### config.mk
export PLATFORM = ihp-sg13g2
export DESIGN_NAME = output_spike_logger_flat
export DESIGN_NICKNAME = d
export VERILOG_FILES = /design/src/rtl/spike_log_pkg.sv /design/src/rtl/output_spike_logger_if.sv /design/src/rtl/spike_event_fifo.sv /design/src/rtl/output_spike_logger.sv /design/src/flat_wrapper.sv
export SDC_FILE = /design/constraint.sdc
export NUM_CORES = 1
export LEC_CHECK = 0
export BUFFER_PORTS_ARGS = -buffer_cell sg13g2_buf_4
export CORE_ASPECT_RATIO = 0.7
export CORE_MARGIN = 20
export CORE_UTILIZATION = 55
export CTS_CLUSTER_SIZE = 6
export DETAILED_ROUTE_END_ITERATION = 16
export HOLD_SLACK_MARGIN = 0.12
export PLACE_DENSITY = 0.75
export SYNTH_ARGS = -nofsm -noshare
export SYNTH_HDL_FRONTEND = slang
export SYNTH_SLANG_ARGS = --single-unit
### constraint.sdc
create_clock -name system_clock -period 1.8 [get_ports system_clock]
set_input_delay 0.09 -clock system_clock [delete_from_list [all_inputs] [get_ports system_clock]]
set_output_delay 0.09 -clock system_clock [all_outputs]
set_load 0.005 [all_outputs]
### src/rtl/spike_log_pkg.sv
// spike_log_pkg: default sizing constants shared by the output spike logger files.
package spike_log_pkg;
    localparam int DEF_NUM_OUT    = 2;
    localparam int DEF_TS_WIDTH   = 12;
    localparam int DEF_FIFO_DEPTH = 8;
    localparam int DEF_CNT_WIDTH  = 8;
    localparam int EVT_W          = DEF_TS_WIDTH + DEF_NUM_OUT;
endpackage

### src/rtl/output_spike_logger_if.sv
// output_spike_logger_if: host readout port of the event FIFO (FWFT head plus pop request).
interface output_spike_logger_if
    import spike_log_pkg::*;
#(
    parameter int W = EVT_W
);
    logic         rd_en;
    logic [W-1:0] rd_data;
    logic         rd_valid;
    modport master (output rd_en, input rd_data, input rd_valid);
    modport slave  (input rd_en, output rd_data, output rd_valid);
endinterface

### src/rtl/spike_event_fifo.sv
// spike_event_fifo: count-based FWFT FIFO; head reads as zero while empty.
module spike_event_fifo #(
    parameter int W     = 14,
    parameter int DEPTH = 8
)(
    input  logic         clk,
    input  logic         rst,
    input  logic         push,
    input  logic         pop,
    input  logic [W-1:0] wdata,
    output logic [W-1:0] rdata,
    output logic         full,
    output logic         empty
);
    localparam int AW = $clog2(DEPTH);
    logic [W-1:0]  mem [DEPTH];
    logic [AW-1:0] wp, rp;
    logic [AW:0]   cnt;
    logic          do_push, do_pop;
    assign empty   = cnt == '0;
    assign full    = cnt == (AW+1)'(DEPTH);
    assign do_pop  = pop & ~empty;
    // a pop frees the slot, so a push into a full FIFO still lands when both happen together
    assign do_push = push & (~full | do_pop);
    assign rdata   = empty ? '0 : mem[rp];
    always_ff @(posedge clk) begin
        if (rst) begin
            wp  <= '0;
            rp  <= '0;
            cnt <= '0;
        end else begin
            if (do_push) begin
                mem[wp] <= wdata;
                wp      <= wp + 1'b1;
            end
            if (do_pop) rp <= rp + 1'b1;
            cnt <= cnt + (AW+1)'(do_push) - (AW+1)'(do_pop);
        end
    end
endmodule

### src/rtl/output_spike_logger.sv
// output_spike_logger: timestamps firing timesteps into an event FIFO and
// produces windowed per-neuron spike-rate counts.
module output_spike_logger
    import spike_log_pkg::*;
#(
    parameter int NUM_OUT    = DEF_NUM_OUT,
    parameter int TS_WIDTH   = DEF_TS_WIDTH,
    parameter int FIFO_DEPTH = DEF_FIFO_DEPTH,
    parameter int CNT_WIDTH  = DEF_CNT_WIDTH
)(
    input  logic                          system_clock,
    input  logic                          reset,
    input  logic                          enable,
    input  logic                          delay_clk,
    input  logic [NUM_OUT-1:0]            output_spikes,
    input  logic [7:0]                    window_len,
    input  logic                          clear_overflow,
    output_spike_logger_if.slave          rd,
    output logic                          fifo_full,
    output logic                          overflow,
    output logic [NUM_OUT*CNT_WIDTH-1:0]  spike_count,
    output logic                          count_valid
);
    logic                 dclk_q, tick, push, empty, cnt_en, win_end;
    logic [TS_WIDTH-1:0]  ts;
    logic [7:0]           wcnt;
    logic [CNT_WIDTH-1:0] acc    [NUM_OUT];
    logic [CNT_WIDTH-1:0] acc_nx [NUM_OUT];
    assign tick        = delay_clk & ~dclk_q;
    assign push        = tick & enable & (|output_spikes);
    assign cnt_en      = tick & enable & (window_len != 8'd0);
    assign win_end     = cnt_en & (wcnt == window_len - 8'd1);
    assign rd.rd_valid = ~empty;
    spike_event_fifo #(
        .W     (TS_WIDTH + NUM_OUT),
        .DEPTH (FIFO_DEPTH)
    ) u_fifo (
        .clk   (system_clock),
        .rst   (reset),
        .push  (push),
        .pop   (rd.rd_en),
        .wdata ({ts, output_spikes}),
        .rdata (rd.rd_data),
        .full  (fifo_full),
        .empty (empty)
    );
    always_comb begin
        for (int i = 0; i < NUM_OUT; i++)
            acc_nx[i] = &acc[i] ? acc[i] : acc[i] + CNT_WIDTH'(output_spikes[i]);
    end
    always_ff @(posedge system_clock) begin
        if (reset) begin
            dclk_q      <= 1'b0;
            ts          <= '0;
            overflow    <= 1'b0;
            wcnt        <= 8'd0;
            count_valid <= 1'b0;
            spike_count <= '0;
            for (int i = 0; i < NUM_OUT; i++) acc[i] <= '0;
        end else begin
            dclk_q      <= delay_clk;
            count_valid <= 1'b0;
            if (tick) ts <= ts + 1'b1;
            // a drop outranks a simultaneous clear so no lost event goes unreported
            if (push & fifo_full & ~rd.rd_en) overflow <= 1'b1;
            else if (clear_overflow) overflow <= 1'b0;
            if (cnt_en) begin
                wcnt        <= win_end ? 8'd0 : wcnt + 8'd1;
                count_valid <= win_end;
                for (int i = 0; i < NUM_OUT; i++) begin
                    acc[i] <= win_end ? '0 : acc_nx[i];
                    if (win_end) spike_count[i*CNT_WIDTH +: CNT_WIDTH] <= acc_nx[i];
                end
            end
        end
    end
endmodule
### src/flat_wrapper.sv
// flat-port wrapper written by rule: the top's interface ports become plain ports
module output_spike_logger_flat import spike_log_pkg::*;
#(
    parameter int NUM_OUT    = DEF_NUM_OUT,
    parameter int TS_WIDTH   = DEF_TS_WIDTH,
    parameter int FIFO_DEPTH = DEF_FIFO_DEPTH,
    parameter int CNT_WIDTH  = DEF_CNT_WIDTH
)
  (system_clock, reset, enable, delay_clk, output_spikes, window_len, clear_overflow, fifo_full, overflow, spike_count, count_valid, rd_rd_en, rd_rd_data, rd_rd_valid);
  output_spike_logger_if rd_i ();
  input  logic system_clock;
  input  logic reset;
  input  logic enable;
  input  logic delay_clk;
  input  logic [NUM_OUT-1:0] output_spikes;
  input  logic [7:0] window_len;
  input  logic clear_overflow;
  output logic fifo_full;
  output logic overflow;
  output logic [NUM_OUT*CNT_WIDTH-1:0] spike_count;
  output logic count_valid;
  input wire logic [$bits(rd_i.rd_en)-1:0] rd_rd_en;
  output wire logic [$bits(rd_i.rd_data)-1:0] rd_rd_data;
  output wire logic [$bits(rd_i.rd_valid)-1:0] rd_rd_valid;
  assign rd_i.rd_en = rd_rd_en;
  assign rd_rd_data = rd_i.rd_data;
  assign rd_rd_valid = rd_i.rd_valid;
  output_spike_logger #(.NUM_OUT(NUM_OUT), .TS_WIDTH(TS_WIDTH), .FIFO_DEPTH(FIFO_DEPTH), .CNT_WIDTH(CNT_WIDTH)) u_core (.system_clock(system_clock), .reset(reset), .enable(enable), .delay_clk(delay_clk), .output_spikes(output_spikes), .window_len(window_len), .clear_overflow(clear_overflow), .rd(rd_i), .fifo_full(fifo_full), .overflow(overflow), .spike_count(spike_count), .count_valid(count_valid));
endmodule
### Word-level counts from Yosys, hierarchy flattened

Memory sizes are Yosys's and may differ from the RTL's. A register that Yosys moved wholly into a read port is not among the register bits.
Cells that the tools add are included.

* bits in registers: 49
* memory bits (writable): 128
* input port bits: 16
* output and inout bits: 34
* word-level logic and storage cells: 67
* memories kept: 2

* add/sub/neg operators: 9
* equal/unequal tests: 2
* mux-type cells: 20
* bitwise logic cells: 17
* reductions and logical operators: 8

Memory list
* u_core.u_fifo.mem: depth 8, width 14, read ports 1, clocked after Yosys merged registers in 1, wr ports 1, line spike_event_fifo.sv:16 `logic [W-1:0] mem [DEPTH];`
* u_core.acc: depth 2, width 8, read ports 2, clocked after Yosys merged registers in 0, wr ports 2, line output_spike_logger.sv:27 `logic [CNT_WIDTH-1:0] acc [NUM_OUT];`

Operators with widths (number)
* $mux W8: 7
* $add A8 B1 Y8: 2
* $reduce_and A8 Y1: 2
* $mux W14: 1
* $add A12 B1 Y12 const B: 1
* $mux W1: 10
* $and A1 B1 Y1: 9
* $add A8 B1 Y8 const B: 1
* $eq A8 B8 Y1: 1
* $reduce_bool A8 Y1: 1
* $sub A8 B1 Y8 const B: 1
* $add A3 B1 Y3 const B: 2
* $mux W3: 2
* $not A1 Y1: 5
* $add A4 B1 Y4: 1
* $eq A4 B4 Y1 const B: 1
* $logic_not A4 Y1: 1
* $reduce_or A2 Y1: 2
* $sub A4 B1 Y4: 1
* $or A1 B1 Y1: 3
* $reduce_and A2 Y1: 1
* $reduce_bool A2 Y1: 1

### Logic depth before layout (Yosys ltp)

Gate-level depths: netlist (run 1).

* word-level depth: 8
* gate-level depth with buffers: 11
* depth with buffers taken out: 7

### Cells and area by module

Synthesis (run 1) repeated with hierarchy kept, for this count alone.

* cell total of the unflattened synthesis: 906
* area total of the unflattened synthesis: 17125.4 um2

Modules (own cells, without submodules)
* spike_event_fifo: times used 1, cells each 523, area an instance 11225.2 um2, seq. area each 6123.6 um2
* output_spike_logger: times used 1, cells each 383, area an instance 5900.2 um2, seq. area each 2694.4 um2

### Worst setup path after synthesis (run 1)

No wires, ideal clock.

* path kind: reg-to-reg
* from: reg u_core.dclk_q
* to: mem u_core.u_fifo.mem[7][8]
* setup time: 122 ps
* arrival time: 1329 ps
* data required time: 1678 ps
* setup slack: 348 ps
* cell stages (with the launch flop): 12
* path buffers: 4
* clock period less this slack: 1452 ps
* cells stage by stage: dfrbpq_1 > nand3b_1 > buf_2 > or2_1 > buf_4 > a21o_1 > buf_2 > nor2_2 > nand2_1 > nor2_2 > buf_8 > mux2_1

* word-level cells in the longest chain between the ends: 8

Ends and longest elaborated chain
* start: declaration: line output_spike_logger.sv:24 `logic dclk_q, tick, push, empty, cnt_en, win_end;`
* start signal: assignment: line output_spike_logger.sv:61 `dclk_q <= delay_clk;`
* $not A1 Y1: line output_spike_logger.sv:29 `assign tick = delay_clk & ~dclk_q;`
* $and A1 B1 Y1: line output_spike_logger.sv:29
* $and A1 B1 Y1 (2 in series): line output_spike_logger.sv:30 `assign push = tick & enable & (|output_spikes);`
* $and A1 B1 Y1: line spike_event_fifo.sv:24 `assign do_push = push & (~full | do_pop);`
* $mux W1: line spike_event_fifo.sv:32 `if (do_push) begin`
* $mux W1: line spike_event_fifo.sv:27 `if (rst) begin`
* $mux W1 (not written as such): line spike_event_fifo.sv:33 `mem[wp] <= wdata;`
* end: declaration: line spike_event_fifo.sv:16

Every way passes these cells.

==> impl_results.md, run 1 <==
* Result of the run: complete, but fails checks
* Final Net Count at 1100
* YS warnings at 1
* DRC violation count after routing at 0
* Share of total power in the clock network at 38.0%
* Setup repair after global routing missed its margin: false
* Arrival time of data at the critical path endpoint at 1.57 ns
* Wire length of the first global-routing pass at 44280 um
* Number of global-route vias before repair at 6654
* Most frequent cell after synthesis: dfrbpq_1
* Num rows at 37
* Clock slew at reported path FFs at 0.03 ns
* First drt pass iteration count at 4
* Clock insertion delay at the later pin of the skew report at 0.37 ns
* Top flip-flop cell by instance count after synthesis: dfrbpq_1
* Maximum number of pins on one net before global-route repair at 17
* Critical path peak fanout at 6
* Mapped Area at around 17000 um^2
* Count of maximum capacitance violations at 0
* Power share of the sequential group at 54.1%
* Power after layout at 10410 uW
* Number of register bits inferred by synthesis at 180
* Share of the synthesized area in the top cell type at 53.35%
* Setup TNS after final layout at 0 ns
* Sequential-to-total area share from yosys stat at 53.35%
* Peak supply drop at between 5 and 6 mV
* Final critical delay including setup and external delays at 1.662 ns
* Standby leakage power at slightly below 0.7 uW
* Ant diodes at 0
* Setup repair bufs after CTS at 0
* CP Capture Type: output port
* Overall overflow remaining after global route at 0
* Netlist cell types at 36
* Via count at 6147
* Post-synth top area cell: dfrbpq_1
* Path category of the worst min-delay check: in2reg
* Net switching power at 1804 uW
* Chip Width at 247.2 um
* Std-Cell Core Area at approximately 29000 um^2
* PwrDens at 519.2 nW/um^2
* Minimum setup slack among reg-to-reg paths at 0.19 ns
* Final number of max-transition violations at 0
* Number of violations reported at the end of detailed-routing iteration 0 at 214
* Antenna violations before repair at 0
* Full die area at ~46000 um^2
* Cell Int Power at 8608 uW
* Die H at between 150 and 200 um
* Placed wire-length estimate at 20710 um
* Antenna viol nets, final at 0
* Routability congestion estimate from global placement at 0.4837
* Setup-failing EPs final at 0
* Failing checks: max-fanout violations
* Proportion of layout cells with a drive suffix above 1 at 11.43%
* Number of top-level design ports at 50
* Maximum level of the CTS H-tree at 5
* Required time at the endpoint of the critical path at about 1.7 ns
* Detail-routed net length per standard cell at between 20 and 30 um
* Max-fanout violation count at 1
* Number of port buffers at just under 50
* Final routed wirelength across all metal layers at 27680 um
* Gr usage total at 8.246%
* Mean area per synthesized cell at roughly 21 um^2
* Comb power frac at 7.9%
* Clk sink count at 180
* Tightest slew margin relative to the limit at 84.10%
* Initial core utilization at 57.12%
* Detail-routed via count per cell at 5.619
* Share of the clock period used by the worst path after layout at 92.32%
* Syn-to-layout area delta at 21.34%
* Slew @ Worst Pin at 0.3988 ns
* Clock tree from TritonCTS: done
* Synth area leaders: dfrbpq_1 53%, mux2_1 13%, mux4_1 6.5%, nand2_1 2.9%, a21oi_1 2.9%
* Instance count of the mapped netlist at between 700 and 800
* Classification of the worst setup path: reg2out
* Startpoint Class: flop
* Number of hold-slack violations in the final timing report at 0
* Switching part of the total at 17.33%
* Most frequent cells after synthesis: 180 x dfrbpq_1, 114 x mux2_1, 65 x nand2_1
* Fmax at 0.6018 GHz
* Fin Clk Skew at 0.005434 ns
* Master cell of the clock root buffer: buf_8
* Num tapcells at 0
* Max clock buf depth at 3
* Number of CTS-inserted buffers at 49
==> timing repair <==
action	in CTS	in global routing
hold buffers	6	0
gates resized for setup	0	0
endpoints found under the hold margin	29	0
==> critical path, cell delays in order, from the launching register on <==
cell and delay [ns]:
dfrbpq_1 0.33, buf_1 0.30, mux4_1 0.24, nand2b_1 0.06
a21oi_1 0.13, buf_4 0.14
==> flip-flops by register name (all words and copies together), names as in the netlist, named ones only <==
| register | flops |
|---|---|
| u_core.acc | 16 |
| u_core.count_valid | 1 |
| u_core.dclk_q | 1 |
| u_core.overflow | 1 |
| u_core.spike_count | 16 |
| u_core.ts | 12 |
| u_core.u_fifo.cnt | 4 |
| u_core.u_fifo.mem | 112 |
| u_core.u_fifo.rp | 3 |
| u_core.u_fifo.wp | 3 |
| u_core.wcnt | 8 |
==> kinds of logic (layout without fill, tap and decap cells) <==
logic type	Yosys count	count (layout)	share of synthesized area (%)
AOI/OAI and AO/OA	100	100	5.861
xor gates and xnor gates	28	28	2.459
buffers and inverters	99	216	5.390
DFF	180	180	53.35
muxes	142	142	18.97
other	1	180	0.04391
and+or+nand+nor	248	248	13.92
==> worst paths after layout <==
check	depth (start not counted)	to	from
setup / recovery	5	rd_rd_data[10]	flop
hold / removal	5	u_core.acc[0][8]$_SDFFCE_PP0P_	output_spikes[1]
hold reg to reg	2	u_core.spike_count[0]$_SDFFE_PP0P_	u_core.spike_count[0]$_SDFFE_PP0P_
setup reg to reg	8	u_core.u_fifo.mem[2][5]$_DFFE_PP_	u_core.dclk_q$_SDFF_PP0_
==> power by group through the flow <==
| stage | registers, uW | logic, uW | clock network (uW) |
|---|---|---|---|
| after floorplan | 5620 | 603 | 0 |
| after global placement | 5680 | 799 | 0 |
| after detailed placement | 5680 | 810 | 0 |
| after CTS | 5640 | 826 | 3980 |
| after global routing | 5640 | 897 | 4170 |
| final | 5630 | 822 | 3960 |
==> metal layers <==
layer | up-vias | wire length, um | global-route usage [%] | part of all wire [%]
Metal1 | 3351 | - | - | -
Metal2 | 2745 | 13870 | 19.01 | 50
Metal3 | 49 | 13610 | 14.47 | 49
Metal4 | 2 | 188 | 0 | 0.68
Metal5 | - | 15 | 0 | 0.054
==> stage by stage <==
step,hold slack [ns],util (%),area [um^2],setup WS (ns),instances
after floorplan,0.1801,-,17830,0.3483,977
after global placement,0.2504,63.55,18390,0.2334,1027
after detailed placement,0.2552,63.55,18390,0.1851,1027
after CTS,0.1434,69.31,20050,0.1134,1094
after global routing,0.1696,69.31,20050,0.02486,1094
final,0.1547,69.31,20050,0.1383,1094
==> layout by cell type (no fill, tap or decap), drive strengths merged <==
cell and n:
dfrbpq 180, tiehi 180, buf 180, mux2 114
nand2 66, a21oi 54, nor2 51, inv 30
o21ai 30, mux4 28, nor3 21, nand2b 20
nand3 19, xnor2 14, xor2 14, and2 13
or2 12, nor4 12, nor2b 8, and4 8
a22oi 7, a21o 6, nand4 6, dlygate4sd3 6
nand3b 5, a221oi 3, or3 3, and3 3
or4 1
==> final cells by class <==
cell class              count  area (um^2)
fillers                  1306         8880
flip-flops and latches    180         8818
multi-input cells         518         6811
clock buffers              49         1504
repair buffers            137         1452
tie cells                 180         1306
inverters                  18        97.98
clock inverters            12        65.32
(Power assumes the default switching activity.)
==> run 2: changes to the inputs <==
- PLACE_DENSITY: 0.75 -> 0.79
- clock period: 1.8 -> 1.3 ns (I/O delays scaled with it)
==> impl_results.md, run 2 (same netlist as run 1, synthesis figures left out) <==
* Result of the run: complete, but fails checks (unchanged)
* Failing checks: max-fanout violations, negative setup slack (was max-fanout violations)
* Std-Cell Core Area at 28930 um^2 (unchanged)
* Num rows at 37 (unchanged)
* Max FFs per register at 112 (unchanged)
* Number of violations reported at the end of detailed-routing iteration 0 at 444 (was 214)
* Peak supply drop at 7.320 mV (was 5.063 mV)
* Clock tree from TritonCTS: done (unchanged)
* Die H at 185.0 um (unchanged)
* Share of the clock period used by the worst path after layout at 112.9%
* PwrDens at 677.0 nW/um^2 (was 519.2 nW/um^2)
* Top reg by flops: u_core.u_fifo.mem (unchanged)
* Number of CTS-inserted buffers at 49 (unchanged)
* Highest-count cells in the layout ignoring fill and taps: 180 x tiehi, 172 x dfrbpq_1, 114 x mux2_1, 86 x buf_1, 69 x buf_8 (was 180 x dfrbpq_1, 180 x tiehi, 114 x mux2_1, 73 x buf_1, 65 x nand2_1)
* Detail-routed via count per cell at 5.865 (was 5.619)
* DP Area at 18900 um^2 (was 18390 um^2)
* Setup TNS after final layout at -11.01 ns (was 0 ns)
* Number of port buffers at 49 (unchanged)
* Proportion of layout cells with a drive suffix above 1 at 21.91% (was 11.43%)
* Antenna viol nets, final at 0 (unchanged)
* Critical path peak fanout at 8 (was 6)
* Detail-routed net length per standard cell at 28.21 um (was 25.30 um)
* Slew @ Worst Pin at 0.2482 ns (was 0.3988 ns)
* Placed cell count at 1068 (was 1027)
* Setup-failing EPs final at 142 (was 0)
* Tightest slew margin relative to the limit at 90.10% (was 84.10%)
* Initial core utilization at 57.12% (unchanged)
* Final critical delay including setup and external delays at 1.468 ns
* Number of hold-slack violations in the final timing report at 0 (unchanged)
* Number of top-level design ports at 50 (unchanged)
* Clk sink count at 180 (unchanged)
* Arrival time of data at the critical path endpoint at 1.71 ns (was 1.57 ns)
* WL Metal2 at 17710 um (was 13870 um)
* Standby leakage power at 0.6328 uW (was 0.6815 uW)
* Startpoint Class: flop (unchanged)
* Maximum number of pins on one net before global-route repair at 17 (unchanged)
* Gr usage total at 8.934% (was 8.246%)
* Metal3 wire len at 14150 um (was 13610 um)
* Master cell of the clock root buffer: buf_8 (unchanged)
* Biggest regs: u_core.u_fifo.mem: 112 flops, u_core.acc: 16 flops, u_core.spike_count: 16 flops (unchanged)
* Full die area at 45740 um^2 (unchanged)
* Path category of the worst min-delay check: in2reg (unchanged)
* Final number of max-transition violations at 0 (unchanged)
* Classification of the worst setup path: reg2reg (was reg2out)
* Final WS setup at -0.1680 ns (was 0.1383 ns)
* Fin Clk Skew at 0.004520 ns (was 0.005434 ns)
* DRC violation count after routing at 0 (unchanged)
* Final routed wirelength across all metal layers at 32840 um (was 27680 um)
* Placed wire-length estimate at 21600 um (was 20710 um)
* Wire length of the first global-routing pass at 47550 um (was 44280 um)
* Fmax at 0.6812 GHz
* Overall overflow remaining after global route at 0 (unchanged)
* First drt pass iteration count at 5 (was 4)
* Required time at the endpoint of the critical path at 1.54 ns (was 1.71 ns)
* CP Capture Type: flop (was output port)
* Maximum level of the CTS H-tree at 5 (unchanged)
* Clock insertion delay at the later pin of the skew report at 0.37 ns (about the same)
* Hold Slack at 0.2372 ns (was 0.1547 ns)
* Post-route design area at 21940 um^2 (was 20050 um^2)
* Antenna violations before repair at 0 (unchanged)
* Ant diodes at 0 (unchanged)
* Routability congestion estimate from global placement at 0.4806 (was 0.4837)
* Via count at 6827 (was 6147)
* Max clock buf depth at 3 (unchanged)
* Clock slew at reported path FFs at 0.03 ns (about the same)
* Max-fanout violation count at 1 (unchanged)
* Final Net Count at 1170 (was 1100)
* Number of global-route vias before repair at 7007 (was 6654)
* Num tapcells at 0 (unchanged)
* Commonest non-fill, non-tap cell in the layout: tiehi
* Setup repair after global routing missed its margin: true (was false)
* Count of maximum capacitance violations at 0 (unchanged)
* Metal4 wire length at 970 um (was 188 um)
* Syn-to-layout area delta at 32.75% (was 21.34%)
* Final Instance Count excl. Fillers at 1164 (was 1094)
* Chip Width at 247.2 um (unchanged)
* Post-Place Worst Slack at -0.2397 ns (was 0.1851 ns)
-- run 2: path summary, 6_finish.rpt --
path	startpoint	endpoint	slack [ns]	cells past startpoint
worst max register to register	u_core.dclk_q$_SDFF_PP0_	u_core.u_fifo.mem[7][2]$_DFFE_PP_	-0.17	8
worst min-delay path	window_len[7]	u_core.acc[0][4]$_SDFFCE_PP0P_	0.24	6
worst min register to register	u_core.spike_count[10]$_SDFFE_PP0P_	u_core.spike_count[10]$_SDFFE_PP0P_	0.30	2
worst max-delay path	u_core.dclk_q$_SDFF_PP0_	u_core.u_fifo.mem[7][2]$_DFFE_PP_	-0.17	8
-- run 2: cell type report --
class	instances	area (um^2)
Clock buffer	49	1504
Clock inverter	12	65.32
Fill cell	1061	6995
Inverter	18	112.5
Multi-Input combinational cell	518	7132
Sequential cell	180	8833
Tie cell	180	1306
Timing Repair Buffer	207	2987
-- run 2: worst max-delay path: stages, from the launching register on --
cell and delay [ns]:
dfrbpq_1 0.17, nand3b_1 0.16, or2_1 0.17, a21o_2 0.18, nor2_2 0.09, nand2_2 0.07
nor2_2 0.16, buf_8 0.15, mux2_1 0.18
-- run 2: what timing repair did --
item                       4_1_cts  5_1_grt
resized for setup               68       97
hold buffers                     6        0
hold endpoints to repair        47        0
setup endpoints to repair      156      175
pin swaps                       15       45
setup buffers                   21       13
-- run 2: report_power, final --
group | internal (uW) | switching [uW]
logic | 806 | 757
registers | 7690 | 96.2
clock network | 3680 | 1820
-- run 2: layer usage --
metal / share of wire [%] / GRT usage (%)
Metal5: 0.052 / 0
Metal4: 3.0 / 0.06819
Metal3: 43 / 14.53
Metal2: 54 / 22.04
-- run 2: per-stage QoR --
step,power [uW],util (%)
4_1_cts,14750,73.24
3_3_place_gp,9013,65.34
5_1_grt,15200,75.83
2_1_floorplan,8623,-
6_report,14850,75.83
3_5_place_dp,9036,65.34
==> run 3: changes to the inputs <==
- PLACE_DENSITY: 0.79 -> 0.76
==> impl_results.md, run 3 (same netlist as run 1, synthesis figures left out) <==
* Syn-to-layout area delta at 34.93% (was 32.75%)
* Die H at 185.0 um (unchanged)
* Reg2Reg Depth at 9 (was 8)
* Setup-failing EPs final at 136 (was 142)
* Maximum number of pins on one net before global-route repair at 17 (unchanged)
* Placed cell count at 1071 (was 1068)
* Initial core utilization at 57.12% (unchanged)
* Final number of max-transition violations at 0 (unchanged)
* Arrival time of data at the critical path endpoint at 1.73 ns (was 1.71 ns)
* Std-Cell Core Area at 28930 um^2 (unchanged)
* Number of violations reported at the end of detailed-routing iteration 0 at 398 (was 444)
* Master cell of the clock root buffer: buf_8 (unchanged)
* Chip Width at 247.2 um (unchanged)
* Clock slew at reported path FFs at 0.03 ns (about the same)
* Post-Place Worst Slack at -0.1638 ns (was -0.2397 ns)
* Slew @ Worst Pin at 0.2566 ns (was 0.2482 ns)
* Final routed wirelength across all metal layers at 33060 um (was 32840 um)
* Final WS setup at -0.1857 ns (was -0.1680 ns)
* Clock insertion delay at the later pin of the skew report at 0.37 ns (about the same)
* Detail-routed via count per cell at 5.776 (was 5.865)
* Failing checks: max-fanout violations, negative setup slack (unchanged)
* Maximum level of the CTS H-tree at 5 (unchanged)
* Fmax at 0.6731 GHz (was 0.6812 GHz)
* Share of the clock period used by the worst path after layout at 114.3% (was 112.9%)
* Commonest non-fill, non-tap cell in the layout: tiehi (unchanged)
* Wire length of the first global-routing pass at 48200 um (was 47550 um)
* Ant diodes at 0 (unchanged)
* Count of maximum capacitance violations at 0 (unchanged)
* Final Instance Count excl. Fillers at 1179 (was 1164)
* Biggest regs: u_core.u_fifo.mem: 112 flops, u_core.acc: 16 flops, u_core.spike_count: 16 flops (unchanged)
* Fin Clk Skew at 0.008170 ns (was 0.004520 ns)
* Classification of the worst setup path: reg2reg (unchanged)
* Utilization of the core after routing at 77.07% (was 75.83%)
* Peak supply drop at 12.71 mV (was 7.320 mV)
* First drt pass iteration count at 4 (was 5)
* Clk sink count at 180 (unchanged)
* Proportion of layout cells with a drive suffix above 1 at 23.16% (was 21.91%)
* Full die area at 45740 um^2 (unchanged)
* Required time at the endpoint of the critical path at 1.55 ns (was 1.54 ns)
* Antenna violations before repair at 0 (unchanged)
* Highest-count cells in the layout ignoring fill and taps: 180 x tiehi, 170 x dfrbpq_1, 114 x mux2_1, 91 x buf_1, 76 x buf_8 (was 180 x tiehi, 172 x dfrbpq_1, 114 x mux2_1, 86 x buf_1, 69 x buf_8)
* Number of global-route vias before repair at 7134 (was 7007)
* Clock tree from TritonCTS: done (unchanged)
* Detail-routed net length per standard cell at 28.04 um (was 28.21 um)
* Hold Slack at 0.1906 ns (was 0.2372 ns)
* Startpoint Class: flop (unchanged)
* Final critical delay including setup and external delays at 1.486 ns (was 1.468 ns)
* Max clock buf depth at 3 (unchanged)
* Routability congestion estimate from global placement at 0.4878 (was 0.4806)
* Overall overflow remaining after global route at 0 (unchanged)
* Num tapcells at 0 (unchanged)
* Number of top-level design ports at 50 (unchanged)
* Number of hold-slack violations in the final timing report at 0 (unchanged)
* Top reg by flops: u_core.u_fifo.mem (unchanged)
* Via count at 6810 (was 6827)
* Number of port buffers at 49 (unchanged)
* Result of the run: complete, but fails checks (unchanged)
* Tightest slew margin relative to the limit at 89.77% (was 90.10%)
* Placed wire-length estimate at 21350 um (was 21600 um)
* Setup repair after global routing missed its margin: true (unchanged)
* Max-fanout violation count at 1 (unchanged)
* Critical path peak fanout at 6 (was 8)
* Max FFs per register at 112 (unchanged)
* CP Capture Type: flop (unchanged)
* Standby leakage power at 0.6155 uW (was 0.6328 uW)
* Gr usage total at 9.004% (was 8.934%)
* Hold Path Depth at 5 (was 6)
* Number of CTS-inserted buffers at 49 (unchanged)
* DRC violation count after routing at 0 (unchanged)
* Total of fill cells in the finished design at 1065 (was 1061)
* Antenna viol nets, final at 0 (unchanged)
* PwrDens at 677.5 nW/um^2 (was 677.0 nW/um^2)
* Path category of the worst min-delay check: in2reg (unchanged)
* Num rows at 37 (unchanged)
* Final Net Count at 1185 (was 1170)
run 3: timing repair:
item	in CTS	in global routing
endpoints found under the setup margin	164	178
gates resized for setup	75	117
hold endpoints to repair	36	0
hold buffers	6	0
setup buffers	36	17
pin swaps	24	32
cloned	0	0
run 3: power breakdown:
part / total (uW) / switching (uW) / internal [uW]
sequential: 7790 / 97.8 / 7700
clock: 5490 / 1810 / 3680
combinational: 1830 / 812 / 1010
total: 15100 / 2720 / 12400
run 3: layout make-up:
class / instances / area, um^2 / share of cell area, %
Timing Repair Buffer: 222 / 3322 / 14.90
Tie cell: 180 / 1306 / 5.858
Multi-Input combinational cell: 518 / 7165 / 32.13
Clock inverter: 12 / 65.32 / 0.2929
Clock buffer: 49 / 1504 / 6.745
Inverter: 18 / 101.6 / 0.4556
Sequential cell: 180 / 8836 / 39.62
run 3: layer usage:
| metal | wire [um] | part of all wire [%] | up-vias | global-route usage [%] |
|---|---|---|---|---|
| Metal1 | - | - | 3526 | - |
| Metal5 | 5 | 0.015 | - | 0 |
| Metal4 | 988 | 3.0 | 2 | 0 |
| Metal2 | 17130 | 52 | 3126 | 21.20 |
| Metal3 | 14940 | 45 | 156 | 15.47 |
run 3: worst paths after layout:
check,startpoint,endpoint,slack (ns)
hold reg to reg,u_core.spike_count[8]$_SDFFE_PP0P_,u_core.spike_count[8]$_SDFFE_PP0P_,0.29
hold / removal,window_len[7],u_core.count_valid$_SDFF_PP0_,0.19
setup reg to reg,u_core.dclk_q$_SDFF_PP0_,u_core.u_fifo.mem[5][7]$_DFFE_PP_,-0.19
setup / recovery,u_core.dclk_q$_SDFF_PP0_,u_core.u_fifo.mem[5][7]$_DFFE_PP_,-0.19
run 3: per-stage QoR:
step	total power (uW)	TNS, ns	area, um^2
after detailed placement	9123	-10.10	18940
after CTS	14900	-3.604	21380
after global routing	15500	-22.84	22300
after floorplan	8623	-7.027	17970
after global placement	9109	-7.734	18940
final	15110	-12.58	22300
run 3: critical path, cell delays in order, from the launching register on:
cell and delay (ns):
dfrbpq_1 0.17, nand3b_1 0.13, or2_1 0.16, a21o_2 0.18, buf_2 0.10, nor3_2 0.11, nand3_1 0.15, buf_4 0.13
buf_16 0.09, mux2_1 0.14
